File: config.mk
export PLATFORM = asap7
export DESIGN_NAME = uart_rx_frame
export DESIGN_NICKNAME = d
export VERILOG_FILES = /design/src/rtl/uart_pkg.sv /design/src/rtl/sync_2ff.sv /design/src/rtl/uart_rx_frame.sv
export SDC_FILE = /design/constraint.sdc
export NUM_CORES = 1
export LEC_CHECK = 0
export BUFFER_PORTS_ARGS = -buffer_cell BUFx4_ASAP7_75t_R
export CAP_MARGIN = 30
export CORE_MARGIN = 1.2
export CORE_UTILIZATION = 40
export CORNER = TC
export DETAILED_ROUTE_END_ITERATION = 7
export SYNTH_ARGS = -nofsm -noshare
export SYNTH_HDL_FRONTEND = slang
export SYNTH_HIERARCHICAL = 1
export SYNTH_MINIMUM_KEEP_SIZE = 0
export SYNTH_SLANG_ARGS = --single-unit
File: constraint.sdc
# times in ps, capacitances in fF
create_clock -name clk -period 500 [get_ports clk]
set_input_delay 100 -clock clk [delete_from_list [all_inputs] [get_ports clk]]
set_output_delay 100 -clock clk [all_outputs]
set_load 2 [all_outputs]
File: src/rtl/uart_pkg.sv
// Shared UART definitions: receiver FSM states, frame constants and the
// even-parity rule used by both the RX and TX stages.
package uart_pkg;

  localparam int DATA_BITS = 8;
  localparam int MIN_RATE  = 2;

  localparam logic START_BIT = 1'b0;
  localparam logic STOP_BIT  = 1'b1;

  typedef enum logic [2:0] {
    IDLE   = 3'd0,
    START  = 3'd1,
    DATA   = 3'd2,
    PARITY = 3'd3,
    STOP   = 3'd4,
    BREAK  = 3'd5
  } rx_state_e;

  // Even parity: data plus parity bit must hold an even number of ones.
  // Data is zero-extended by the caller, which leaves the XOR unchanged.
  function automatic logic even_parity_err(input logic [31:0] data, input logic par);
    return ^{data, par};
  endfunction

  // Lower clamp on the programmed bit period so the half-bit is never zero.
  function automatic logic [31:0] clamp_rate(input logic [31:0] rate, input logic [31:0] min_rate);
    logic [31:0] res;
    if (rate < min_rate) begin
      res = min_rate;
    end else begin
      res = rate;
    end
    return res;
  endfunction

endpackage

File: src/rtl/sync_2ff.sv
// Two-flop synchroniser for a single asynchronous bit, with a selectable
// reset value so an idle-high line does not look like an edge after reset.
module sync_2ff #(
  parameter logic RESET_VAL = 1'b1
) (
  input  logic clk,
  input  logic rst,
  input  logic d,
  output logic q
);

  logic r_meta;
  logic r_sync;

  // Metastability filter chain.
  always_ff @(posedge clk) begin
    if (rst) begin
      r_meta <= RESET_VAL;
      r_sync <= RESET_VAL;
    end else begin
      r_meta <= d;
      r_sync <= r_meta;
    end
  end

  assign q = r_sync;

endmodule

File: src/rtl/uart_rx_frame.sv
// UART receive framer: start detect, mid-bit sampling, even parity and stop
// check, with a sticky byte-ready flag and a sticky framing-error flag.
module uart_rx_frame
  import uart_pkg::*;
#(
  parameter int DATA_BITS = uart_pkg::DATA_BITS,
  parameter int MIN_RATE  = uart_pkg::MIN_RATE
) (
  input  logic                 clk,
  input  logic                 rst,
  input  logic                 rx,
  input  logic [31:0]          byte_rate,
  input  logic                 rx_flag_clr,
  output logic [DATA_BITS-1:0] rx_data,
  output logic                 parity,
  output logic                 parity_err,
  output logic                 rx_flag,
  output logic                 frame_err,
  output logic                 busy
);

  localparam int IDX_W = (DATA_BITS > 1) ? $clog2(DATA_BITS) : 1;
  localparam logic [IDX_W-1:0] LAST_IDX = IDX_W'(DATA_BITS - 1);

  logic                 w_rxs;
  logic                 w_fall;
  logic [31:0]          w_br;

  logic                 r_rxs_d;
  rx_state_e            r_state;
  logic [31:0]          r_cnt;
  logic [31:0]          r_br;
  logic [31:0]          r_half;
  logic [IDX_W-1:0]     r_idx;
  logic [DATA_BITS-1:0] r_shift;
  logic                 r_par;
  logic [DATA_BITS-1:0] r_rx_data;
  logic                 r_parity;
  logic                 r_parity_err;
  logic                 r_rx_flag;
  logic                 r_frame_err;
  logic                 r_busy;

  sync_2ff #(
    .RESET_VAL (1'b1)
  ) u_sync (
    .clk (clk),
    .rst (rst),
    .d   (rx),
    .q   (w_rxs)
  );

  assign w_fall = r_rxs_d & ~w_rxs;
  assign w_br   = clamp_rate(byte_rate, 32'(MIN_RATE));

  // Delayed copy of the synchronised line for falling-edge detection.
  always_ff @(posedge clk) begin
    if (rst) begin
      r_rxs_d <= 1'b1;
    end else begin
      r_rxs_d <= w_rxs;
    end
  end

  // Receive FSM; flag clears are written first so a same-cycle set overrides them.
  always_ff @(posedge clk) begin
    if (rst) begin
      r_state      <= IDLE;
      r_cnt        <= 32'd0;
      r_br         <= 32'd0;
      r_half       <= 32'd0;
      r_idx        <= '0;
      r_shift      <= '0;
      r_par        <= 1'b0;
      r_rx_data    <= '0;
      r_parity     <= 1'b0;
      r_parity_err <= 1'b0;
      r_rx_flag    <= 1'b0;
      r_frame_err  <= 1'b0;
      r_busy       <= 1'b0;
    end else begin
      if (rx_flag_clr) begin
        r_rx_flag   <= 1'b0;
        r_frame_err <= 1'b0;
      end
      case (r_state)
        IDLE: begin
          if (w_fall) begin
            r_cnt   <= 32'd0;
            r_br    <= w_br;
            r_half  <= w_br >> 1;
            r_state <= START;
            r_busy  <= 1'b1;
          end
        end
        START: begin
          if (r_cnt == r_half - 32'd1) begin
            r_cnt <= 32'd0;
            if (w_rxs == START_BIT) begin
              r_idx   <= '0;
              r_state <= DATA;
            end else begin
              r_state <= IDLE;
              r_busy  <= 1'b0;
            end
          end else begin
            r_cnt <= r_cnt + 32'd1;
          end
        end
        DATA: begin
          if (r_cnt == r_br - 32'd1) begin
            r_cnt          <= 32'd0;
            r_shift[r_idx] <= w_rxs;
            if (r_idx == LAST_IDX) begin
              r_state <= PARITY;
            end else begin
              r_idx <= r_idx + IDX_W'(1);
            end
          end else begin
            r_cnt <= r_cnt + 32'd1;
          end
        end
        PARITY: begin
          if (r_cnt == r_br - 32'd1) begin
            r_cnt   <= 32'd0;
            r_par   <= w_rxs;
            r_state <= STOP;
          end else begin
            r_cnt <= r_cnt + 32'd1;
          end
        end
        STOP: begin
          if (r_cnt == r_br - 32'd1) begin
            r_cnt <= 32'd0;
            if (w_rxs == STOP_BIT) begin
              r_rx_data    <= r_shift;
              r_parity     <= r_par;
              r_parity_err <= even_parity_err(32'(r_shift), r_par);
              r_rx_flag    <= 1'b1;
              r_frame_err  <= 1'b0;
              r_state      <= IDLE;
              r_busy       <= 1'b0;
            end else begin
              r_frame_err <= 1'b1;
              r_state     <= BREAK;
            end
          end else begin
            r_cnt <= r_cnt + 32'd1;
          end
        end
        BREAK: begin
          // A line held low must return high before a new start can be seen.
          if (w_rxs) begin
            r_state <= IDLE;
            r_busy  <= 1'b0;
          end
        end
        default: begin
          r_state <= IDLE;
          r_busy  <= 1'b0;
        end
      endcase
    end
  end

  assign rx_data    = r_rx_data;
  assign parity     = r_parity;
  assign parity_err = r_parity_err;
  assign rx_flag    = r_rx_flag;
  assign frame_err  = r_frame_err;
  assign busy       = r_busy;

endmodule

# Word level (Yosys, flattened, before mapping)

Cells that the tools add are included.

Bits in registers: 126
Bits in latches: 0
Memory bits (writable): 0
Memory bits (read-only): 0
Input port bits: 36
Output and inout port bits: 13
Logic and storage cells: 94
Memories: 0

$add $sub $neg: 4
Multiply operators: 0
Divide/modulo/power cells: 0
$lt $le $gt $ge: 3
Equal/unequal tests: 17
Shifts and indexed selects: 0
Mux-type cells: 36
Bitwise logic cells: 3
Reduce and logical (&&, ||, !) cells: 15

Operators by type and width:

| cell                                                | number |
|---|---|
| 2-to-1 mux 32 bit                                   | 4 |
| one-hot mux 32 bit (3 select lines)                 | 1 |
| == test 32 bit                                      | 2 |
| 2-to-1 mux 3 bit                                    | 12 |
| parity 33 bit                                       | 1 |
| adder 32 x 1 -> 32 bit, second input constant       | 1 |
| < comparator 32 x 2 -> 1 bit, second input constant | 1 |
| subtractor 31 x 1 -> 32 bit, second input constant  | 1 |
| subtractor 32 x 1 -> 32 bit, second input constant  | 1 |
| one-hot mux 3 bit (6 select lines)                  | 1 |
| != test 2 bit, second input constant                | 8 |
| 2-to-1 mux 1 bit                                    | 13 |
| == test 3 bit, second input constant                | 3 |
| bitwise mux 8 bit                                   | 1 |
| AND reduction 2 bit                                 | 4 |
| AND reduction 7 bit                                 | 1 |
| == test 3 x 2 -> 1 bit, second input constant       | 2 |
| one-hot mux 3 bit (2 select lines)                  | 1 |
| one-hot mux 1 bit (5 select lines)                  | 1 |
| AND reduction 5 bit                                 | 1 |
| < comparator 3 x 4 -> 1 bit, second input constant  | 1 |
| AND reduction 4 bit                                 | 1 |
| adder 3 x 1 -> 3 bit, second input constant         | 1 |
| demux 1 bit (select 3 bit)                          | 1 |
| 13 further kinds                                    | 14 |

# Longest topological paths before layout

Gate-level depths: netlist of run 1.

Depth after elaboration: 5
Gate-level depth with buffers: 12
Mapped depth without buffers: 10

# Hierarchy

Netlist of run 1, hierarchy kept.

By module, submodules not included:

| module        | instances | cells each | area an instance (um^2) | sequential area each (um^2) |
|---|---|---|---|---|
| uart_rx_frame | 1         | 779        | 100.544                 | 27.119 |
| sync_2ff      | 1         | 6          | 1.006                   | 0.583 |

# Worst setup path before layout of run 1

OpenSTA, ideal clock, no wires.

Path type: flip-flop to flip-flop
From: register r_br[1]
To: register r_shift[0]
Data arrival time: 463.0 ps
Data required time: 479.9 ps
Path slack: 16.9 ps
Stages on the path, launching flop included: 12
Buffers on the path: 2
Cell sequence: DFFHQNx1 > BUFx4f > AND4x2 > BUFx6f > AND4x2 > AND3x1 > XNOR2x2 > OR5x1 > OR5x1 > OR5x1 > NAND2x1 > OA211x2

Cells in the longest elaborated chain, start to end: 3

RTL lines:

| element                        | line                 | text |
|---|---|---|
| start: declaration             | uart_rx_frame.sv:32  | `logic [31:0] r_br;` |
| start signal: assignment       | uart_rx_frame.sv:90  | `r_br <= w_br;` |
| subtractor 32 x 1 -> 32 bit    | uart_rx_frame.sv:111 | `if (r_cnt == r_br - 32'd1) begin` |
| == test 32 bit                 | uart_rx_frame.sv:111 |  |
| AND reduction 2 bit (no line)  | -                    |  |
| end signal: indexed assignment | uart_rx_frame.sv:113 | `r_shift[r_idx] <= w_rxs;` |
| end: declaration               | uart_rx_frame.sv:35  | `logic [DATA_BITS-1:0] r_shift;` |

No other way between the ends.
A chain may end at the register's enable or synchronous reset.

# Worst setup path after layout of run 1

From: register r_br[4]
To: register r_cnt[14]

Cells in the longest elaborated chain, start to end: 4

RTL lines:

| element                             | line                                                             | text |
|---|---|---|
| subtractor 32 x 1 -> 32 bit         | uart_rx_frame.sv:111, uart_rx_frame.sv:124, uart_rx_frame.sv:133 |  |
| == test 32 bit                      | uart_rx_frame.sv:111, uart_rx_frame.sv:124, uart_rx_frame.sv:133 |  |
| 2-to-1 mux 32 bit                   | uart_rx_frame.sv:111, uart_rx_frame.sv:124, uart_rx_frame.sv:133 |  |
| one-hot mux 32 bit (3 select lines) | uart_rx_frame.sv:86                                              | `case (r_state)` |
| end signal: assignment              | uart_rx_frame.sv:107                                             | `r_cnt <= r_cnt + 32'd1;` |
| end signal: assignment              | uart_rx_frame.sv:120                                             | `r_cnt <= r_cnt + 32'd1;` |
| end signal: assignment              | uart_rx_frame.sv:129                                             | `r_cnt <= r_cnt + 32'd1;` |
| end: declaration                    | uart_rx_frame.sv:31                                              | `logic [31:0] r_cnt;` |

No other way between the ends.

==> reports/metrics.csv, run 1 <==
metric;value;unit
cp-end-kind;flip-flop;
die_area;336;sq um
routed-wl-m4;185;um
cp_slowest_cell;DFFHQNx1;
syn_area_per_cell;0.129;sq um
core_area;249;sq um
post-place-ws;10.5;ps
rsz0062_at_grt;false;
htreeDepth;3;
final.fill_count;1218;
dr.pass1.iters;4;
wl_m3;1160;um
reg2regPathDepth;11;
maxSlewViolCount;0;
min_path_type;flip-flop to flip-flop;
cts_buffer_depth;2;
grt_pass1_wl;3580;um
start_util;0.408;
combPwrFrac;0.511;
swShare;0.372;
cts_root_buffer;BUFx4;
p_int;529;uW
ys_ff_latch;95;
chipWidth;18.3;um
cts_tree;built;
drive_gt1_frac;0.427;
drc;0;
grt.total_usage;0.0823;
finalCriticalPeriod;492;ps
path_cells;AND5x2 > BUFx3 > AND2x2 > AND5x1 > XOR2x2 > OR5x1 > OR4x1 > OA21x2 > OA31x2 > BUFx6f > AND2x4;
status;finished, final reports clean;
hold_violations;0;
critPathKind;flip-flop to flip-flop;
grt_overflow;0;
wl;2310;um
seqPwrFrac;0.307;
hold_ws;48.6;ps
worst_clock_skew;6.23;ps
m2_length;938;um
p_sw;314;uW
worst_slack;8.45;ps
async_reset_ff_frac;0;
worst_pin_slew;166;ps
cp_slowest_stage_delay;72;ps
synth_area_leaders;DFFHQNx1 27%, XNOR2x2 11%, NAND2x1 6.6%;
syn2layout_area_growth;11.1;%
diodes;0;
syn_area;102;sq um
critical_path_arrival;561;ps
crit_fanout;14;
nets;882;
setup_viol;0;
fin_crit_sh;0.983;
cts-buffers-inserted;9;
clkPwrFrac;0.182;
die_h;18.3;um
route.vias.total;7509;
gp_congestion;0.597;
syn_nets;821;
yosysSeqAreaShare;0.273;
yosys_warnings;33;
seq_area;27.7;sq um
powerDensity;7470;nW/um^2
fin_tns_setup;0;ps
grt_max_degree;57;
finalPower;842;uW
maxSlewHeadroom;0.482;
viasPerCell;7.77;
cts_hold_buf;0;
synth_top_area_share;0.273;
leakage;110;nW
clock-sinks;95;
avgRoutedWirePerCell;2.39;um
fmax;2.03;GHz
dp_hpwl;1860;um
peakVddDrop;2.79;mV
drv_cap;0;
synthFlopType;DFFHQNx1;
synth_top_cell_by_area;DFFHQNx1;
start_kind;flip-flop;
worstPathRequired;569;ps
antenna_left;0;
multi_input_area;67.1;sq um
clk_latency;70;ps
fin_util;0.454;
min_path_cells;1;
ys_types;45;
syn_inst;785;
grt_pass1_vias;6851;
path_clk_slew;34;ps
drtIter0Drc;145;
port_buffers;48;
std_cell_rows;58;
io_pins;49;
==> power by group through the flow <==
| stage | clock, mW | combinational, mW | sequential (mW) |
|---|---|---|---|
| 6_report | 0.154 | 0.431 | 0.258 |
| 5_1_grt | 0.162 | 0.444 | 0.259 |
| 4_1_cts | 0.156 | 0.425 | 0.258 |
| 3_5_place_dp | 0 | 0.424 | 0.268 |
| 3_3_place_gp | 0 | 0.420 | 0.268 |
| 2_1_floorplan | 0 | 0.374 | 0.262 |
==> final timing paths <==
path,from,end,slack (ps)
setup reg to reg,r_br[4],r_cnt[14],8
setup / recovery,r_br[4],r_cnt[14],8
hold / removal,u_sync/r_meta,u_sync/q,49
hold reg to reg,u_sync/r_meta,u_sync/q,49
==> layout by cell type (no fill, tap or decap), types with 3 or more instances in the layout <==
cell type,synthesis,routed
OR5x1,25,25
BUFx3,7,53
OR3x1,21,21
NAND2x1,77,77
INVx1,48,48
AND5x2,3,3
OAI21x1,10,10
OA21x2,14,14
BUFx4,0,57
AND3x2,5,5
AO21x1,16,16
BUFx6f,6,3
AND5x1,14,14
AND2x2,31,31
AO221x1,5,5
OR2x2,20,20
NOR2x1,17,17
AND4x1,41,41
OR4x1,18,18
XOR2x2,35,35
AND3x1,61,61
AOI211x1,5,5
AOI21x1,19,19
AND4x2,4,4
DFFHQNx1,95,94
NOR3x1,4,4
OA211x2,50,50
AND2x4,3,3
XNOR2x2,69,69
==> cell type report <==
| cell class | instances | share of cell area |
|---|---|---|
| clock buffer | 10 | 0.0120 |
| clock inverter | 6 | 0.00995 |
| inverter | 49 | 0.0191 |
| multi-input combinational | 587 | 0.595 |
| sequential | 95 | 0.246 |
| tap | 116 | 0.0300 |
| timing repair buffer | 104 | 0.0884 |
==> state kept, by name (all words and copies together), names as in the netlist <==
| name | count |
|---|---|
| r_br | 32 |
| r_idx | 3 |
| rx_flag | 1 |
| r_par | 1 |
| r_rxs_d | 1 |
| r_shift | 8 |
| r_cnt | 32 |
| parity_err | 1 |
| rx_data | 8 |
| r_state | 3 |
| parity | 1 |
| frame_err | 1 |
| u_sync/r_meta | 1 |
| busy | 1 |
| u_sync/q | 1 |
==> logic make-up (layout without fill, tap and decap cells) <==
| family | after synthesis | in the layout | share of synthesized area |
|---|---|---|---|
| AND/OR/NAND/NOR | 347 | 347 | 0.333 |
| XOR/XNOR | 107 | 107 | 0.169 |
| AO/OA/AOI/OAI | 133 | 133 | 0.158 |
| buffers and inverters | 103 | 169 | 0.0666 |
| flip-flops | 95 | 95 | 0.273 |
==> critical path, delay by kind of cell, from the launching register on <==
kind | cells | cell delay [ps]
AO/OA/AOI/OAI | 2 | 68
buffers and inverters | 2 | 62
XOR/XNOR | 1 | 31
AND/OR/NAND/NOR | 6 | 251
flip-flops | 1 | 72
==> metal layers <==
metal / part of all wire / global-route usage / vias to the layer above
M2: 0.41 / 0.190 / 4159
M7: 0 / 0 / -
M6: 0 / 0 / 0
M4: 0.080 / 0.0243 / 30
M3: 0.50 / 0.170 / 387
M5: 0.013 / 0.0139 / 0
M1: - / - / 2933
==> Yosys cell counts, drive strengths merged (4+ instances only) <==
| master | number |
|---|---|
| XNOR2 | 71 |
| NOR3 | 4 |
| OR2 | 21 |
| OR4 | 18 |
| AND2 | 34 |
| NOR2 | 17 |
| INV | 49 |
| AND3 | 66 |
| BUF | 54 |
| AO221 | 5 |
| OA21 | 14 |
| OR3 | 21 |
| AO21 | 16 |
| OR5 | 25 |
| NAND2 | 78 |
| AND5 | 17 |
| AOI211 | 5 |
| AND4 | 45 |
| OA211 | 50 |
| DFFHQN | 95 |
| OAI21 | 10 |
| XOR2 | 36 |
| AOI21 | 19 |
==> timing repair <==
action	in CTS	in global routing
endpoints found under the setup margin	0	13
resized for setup	0	3
setup buffers	0	1
==> metrics by stage <==
step	area [sq um]	instances
after detailed placement	110	950
final	113	967
after floorplan	102	785
after global routing	113	967
after CTS	113	966
after global placement	110	950
Note: power is estimated with default switching activity, not from simulation.
==> run 2: changes to the inputs <==
--- a/config.mk
+++ b/config.mk
@@ -11,6 +11,7 @@
 export CORE_UTILIZATION = 40
 export CORNER = TC
 export DETAILED_ROUTE_END_ITERATION = 7
+export SETUP_SLACK_MARGIN = 15.0
 export SYNTH_ARGS = -nofsm -noshare
 export SYNTH_HDL_FRONTEND = slang
 export SYNTH_HIERARCHICAL = 1
==> reports/metrics.csv, run 2 (synthesis results as in run 1) <==
metric;value;unit;change
status;finished, final reports clean;;
grt_max_degree;57;;unchanged
cts_tree;built;;
start_kind;flip-flop;;
cp_slowest_stage_delay;69;ps;-3 ps
cp.depth;10;;-1
antenna_left;0;;unchanged
io_pins;49;;unchanged
drc;0;;unchanged
cts_buffer_depth;2;;unchanged
core_area;249;sq um;unchanged
layout_common_cells;93 x DFFHQNx1, 76 x NAND2x1, 69 x XNOR2x2;;
cts_root_buffer;BUFx4;;
leakage;113;nW;+2.4%
drtIter0Drc;154;;+6.2%
reg2reg_to;r_cnt[24];;
viasPerCell;7.78;;+0.19%
cp-end-kind;flip-flop;;
finalCriticalPeriod;482;ps;-9.99 ps
min_path_type;flip-flop to flip-flop;;
route.vias.total;7617;;+1.4%
worst_clock_skew;6.10;ps;-0.134 ps
cpMostUsedCell;OR5x1;;
fin_tns_setup;0;ps;unchanged
cp-startpoint;r_br[4];;
timing.rr.start;r_br[4];;
peakVddDrop;2.82;mV;+1.1%
dp_hpwl;1860;um;unchanged
path_cells;AND5x2 > AND4x1 > XNOR2x2 > OR5x1 > OR5x1 > OR5x1 > AO21x2 > OA31x2 > BUFx3 > OA21x2;;
fmax;2.08;GHz;+2.1%
chipWidth;18.3;um;unchanged
critPathKind;flip-flop to flip-flop;;
final_common_cell;DFFHQNx1;;
dr.pass1.iters;4;;unchanged
grt_pass1_vias;6868;;+0.25%
drv_cap;0;;unchanged
rsz0062_at_grt;true;;
setup_viol;0;;unchanged
htreeDepth;3;;unchanged
gp_congestion;0.597;;unchanged
grt_pass1_wl;3580;um;about the same
worst_pin_slew;164;ps;-1.53 ps
grt_overflow;0;;unchanged
rrSetupSlack;18;ps;+10 ps
cp_slowest_cell;DFFHQNx1;;
hold_ws;48.7;ps;+0.0886 ps
std_cell_rows;58;;unchanged
crit_fanout;8;;-6
crit_buf_inv;1;;-1
clock-sinks;95;;unchanged
crit_end;r_cnt[24];;
hold_violations;0;;unchanged
drive_gt1_frac;0.450;;+0.0230
cts-buffers-inserted;9;;unchanged
syn2layout_area_growth;12.9;%;
clk_latency;70;ps;about the same
wl;2370;um;+2.5%
critical_path_arrival;548;ps;-13 ps
path_clk_slew;34;ps;about the same
die_h;18.3;um;unchanged
grt.total_usage;0.0824;;+0.000121
worstPathRequired;567;ps;-3 ps
reg2regPathDepth;10;;-1
fin_crit_sh;0.963;;-0.0200
cts_hold_buf;0;;unchanged
reg.largest.list;r_br (32), r_cnt (32);;
critPathTopFamily;simple AND/OR/NAND/NOR gates;;
port_buffers;48;;unchanged
maxSlewHeadroom;0.487;;+0.00479
avgRoutedWirePerCell;2.42;um;+1.3%
maxSlewViolCount;0;;unchanged
powerDensity;7520;nW/um^2;+0.68%
start_util;0.408;;unchanged
diodes;0;;unchanged
die_area;336;sq um;unchanged
nets;894;;+1.4%
run 2: cell types whose count changed in the layout (fill, tap and decap cells not counted), sizes merged:
cell and change:
BUF +11, OA31 +1
run 2: cell type report:
type / count / area (sq um)
multi-input cells: 588 / 67.8
repair buffers: 115 / 11.1
inverters: 49 / 2.16
flip-flops and latches: 95 / 27.7
well taps: 116 / 3.38
clock buffers: 10 / 1.36
fillers: 1215 / 134
clock inverters: 6 / 1.12
run 2: report_power, final:
group          internal (mW)  switching (mW)
Sequential             0.243          0.0148
Combinational          0.238           0.213
Clock                 0.0616          0.0919
run 2: stage by stage:
step,power (mW),area (sq um),utilization,setup WS (ps),instances
floorplan,0.636,102,-,16.9,785
global placement,0.688,110,0.443,17.3,950
detailed placement,0.692,110,0.443,10.5,950
CTS,0.841,113,0.454,14.9,969
global route,0.886,115,0.461,11.7,979
finish,0.862,115,0.461,18.4,979
run 2: what timing repair did:
| action | CTS | global route |
|---|---|---|
| endpoints found under the setup margin | 15 | 48 |
| gates resized for setup | 2 | 19 |
| setup buffers | 3 | 7 |
| cloned | 0 | 3 |
| pin swaps | 1 | 12 |
run 2: how the worst min path moves through the flow:
stage | end | slack (ps) | depth (start not counted) | from
2_1_floorplan | u_sync/q | 49 | 1 | u_sync/r_meta
3_3_place_gp | u_sync/q | 50 | 1 | u_sync/r_meta
3_5_place_dp | u_sync/q | 51 | 1 | u_sync/r_meta
4_1_cts | u_sync/q | 50 | 1 | u_sync/r_meta
5_1_grt | u_sync/q | 51 | 1 | u_sync/r_meta
6_report | u_sync/q | 49 | 1 | u_sync/r_meta
run 2: worst reg2reg max path: stages, from the launching register on:
cell and delay (ps):
DFFHQNx1 69, AND5x2 56, AND4x1 47, XNOR2x2 40, OR5x1 45, OR5x1 47
OR5x1 50, AO21x2 33, OA31x2 40, BUFx3 34, OA21x2 19
run 2: routing by layer:
| metal | track usage | vias up | routed length [um] |
|---|---|---|---|
| M4 | 0.0243 | 24 | 191 |
| M6 | 0 | 0 | 0 |
| M3 | 0.171 | 391 | 1190 |
| M7 | 0 | - | 0 |
| M1 | - | 2960 | - |
| M2 | 0.190 | 4242 | 960 |
| M5 | 0.0139 | 0 | 29 |
==> run 3: changes to the inputs <==
==> constraint.sdc (replaced) <==
# times in ps, capacitances in fF
create_clock -name clk -period 500 [get_ports clk]
set_input_delay 25 -clock clk [delete_from_list [all_inputs] [get_ports clk]]
set_output_delay 25 -clock clk [all_outputs]
set_load 2 [all_outputs]
==> reports/metrics.csv, run 3 (synthesis results as in run 1) <==
metric;value;unit;change
antenna_left;0;;unchanged
drc;0;;unchanged
top_usage_layer;M2;;
start_kind;flip-flop;;
reg.largest.list;r_br (32), r_cnt (32);;
fin_crit_sh;0.968;;+0.00529
chipWidth;18.3;um;unchanged
viasPerCell;7.66;;-1.6%
die_h;18.3;um;unchanged
worstPathRequired;564;ps;-3 ps
grt_pass1_vias;7128;;+3.8%
maxSlewHeadroom;0.470;;-0.0173
syn2layout_area_growth;14.2;%;
grt_overflow;0;;unchanged
path_clk_slew;31;ps;-3 ps
reg2regPathDepth;10;;unchanged
dp_hpwl;1840;um;-1.3%
crit_fanout;8;;unchanged
grt_pass1_wl;3680;um;+2.8%
cts_root_buffer;BUFx4;;
worst_clock_skew;6.02;ps;-0.0757 ps
status;finished, final reports clean;;
drive_gt1_frac;0.460;;+0.0109
cts_buffer_depth;2;;unchanged
clk_latency;70;ps;about the same
critical_path_arrival;548;ps;about the same
io_pins;49;;unchanged
clock-sinks;95;;unchanged
critPathKind;flip-flop to flip-flop;;
avgRoutedWirePerCell;2.34;um;-3.2%
drv_cap;0;;unchanged
core_area;249;sq um;unchanged
hold_violations;0;;unchanged
min_path_type;input pin to flip-flop;;
nets;917;;+2.6%
worst_pin_slew;170;ps;+5.52 ps
peakVddDrop;1.91;mV;-32%
final_common_cell;DFFHQNx1;;
min_from;rst;;
gp_congestion;0.598;;+0.17%
dr.pass1.iters;4;;unchanged
min_path_cells;4;;+3
leakage;113;nW;+0.24%
grt_max_degree;57;;unchanged
cts_tree;built;;
use_m4;0.0192;;-0.00504
std_cell_rows;58;;unchanged
port_buffers;48;;unchanged
cp-end-kind;flip-flop;;
timing.rr.start;r_br[5];;
drtIter0Drc;225;;+46%
m3_usage;0.171;;+0.000966
layout_common_cells;93 x DFFHQNx1, 76 x NAND2x1, 69 x XNOR2x2;;
route.vias.total;7673;;+0.74%
wl;2350;um;-0.93%
rrSetupSlack;16;ps;-3 ps
htreeDepth;3;;unchanged
powerDensity;7300;nW/um^2;-3.0%
die_area;336;sq um;unchanged
rsz0062_at_grt;true;;
fin_tns_setup;0;ps;unchanged
start_util;0.408;;unchanged
cts-buffers-inserted;9;;unchanged
min_to;u_sync/q;;
fmax;2.07;GHz;-0.55%
finalCriticalPeriod;484;ps;+2.65 ps
grt.m2_usage;0.201;;+0.0111
grt.total_usage;0.0840;;+0.00158
maxSlewViolCount;0;;unchanged
reg2reg_to;r_state[1];;
setup_viol;0;;unchanged
finalPower;846;uW;-1.9%
diodes;0;;unchanged
run 3: cell types whose count changed in the layout (fill, tap and decap cells not counted), sizes merged:
| cell | delta |
|---|---|
| OA31 | -1 |
| CKINVDC | +1 |
| INV | -2 |
| BUF | +25 |
run 3: report_power, final:
part	internal, mW	leakage (nW)	switching (mW)
Sequential	0.243	21.0	0.0152
Clock	0.0563	2.35	0.0860
Combinational	0.235	89.5	0.211
run 3: repair_timing:
| action | CTS | global route |
|---|---|---|
| gates resized for setup | 3 | 12 |
| endpoints found under the setup margin | 16 | 48 |
| setup buffers | 3 | 3 |
| pin swaps | 2 | 11 |
| endpoints found under the hold margin | 34 | 1 |
| hold buffers | 30 | 1 |
run 3: layer usage:
layer	share of wire	wire [um]
M7	0	0
M6	0	0
M5	0.013	31
M4	0.074	175
M3	0.50	1170
M2	0.41	971
run 3: worst max-delay path by stage:
| stage | slack [ps] | endpoint | from |
|---|---|---|---|
| 2_1_floorplan | 17 | r_shift[0] | r_br[1] |
| 3_3_place_gp | 16 | r_cnt[29] | r_br[4] |
| 4_1_cts | 15 | r_shift[0] | r_br[4] |
| 6_report | 16 | r_state[1] | r_br[5] |
| 5_1_grt | 11 | r_state[1] | r_br[5] |
| 3_5_place_dp | 11 | r_cnt[29] | r_br[4] |
run 3: cell type report:
cell class | count | area (sq um)
Fill cell | 1199 | 133
Clock inverter | 5 | 1.17
Multi-Input combinational cell | 587 | 67.6
Inverter | 49 | 2.16
Sequential cell | 95 | 27.7
Timing Repair Buffer | 139 | 12.6
Clock buffer | 11 | 1.33
Tap cell | 116 | 3.38
run 3: per-stage QoR:
step                area [sq um]   util  worst slack [ps]  hold WS, ps  std cells
floorplan                    102      -              16.9         24.9        785
global placement             110  0.443              15.9         50.0        949
detailed placement           110  0.443              10.8         50.6        949
CTS                          115  0.463              15.1        0.161        998
global route                 116  0.467              11.1         1.10       1002
finish                       116  0.467              15.8         5.21       1002
run 3: worst max-delay path, stage by stage (launching register included):
cell and delay [ps]:
DFFHQNx1 71, AND5x2 56, AND4x1 44, XNOR2x2 38, OR5x1 44, OR5x1 48
OR5x1 50, BUFx3 27, AO221x1 42, OA21x2 32, OA31x2 25
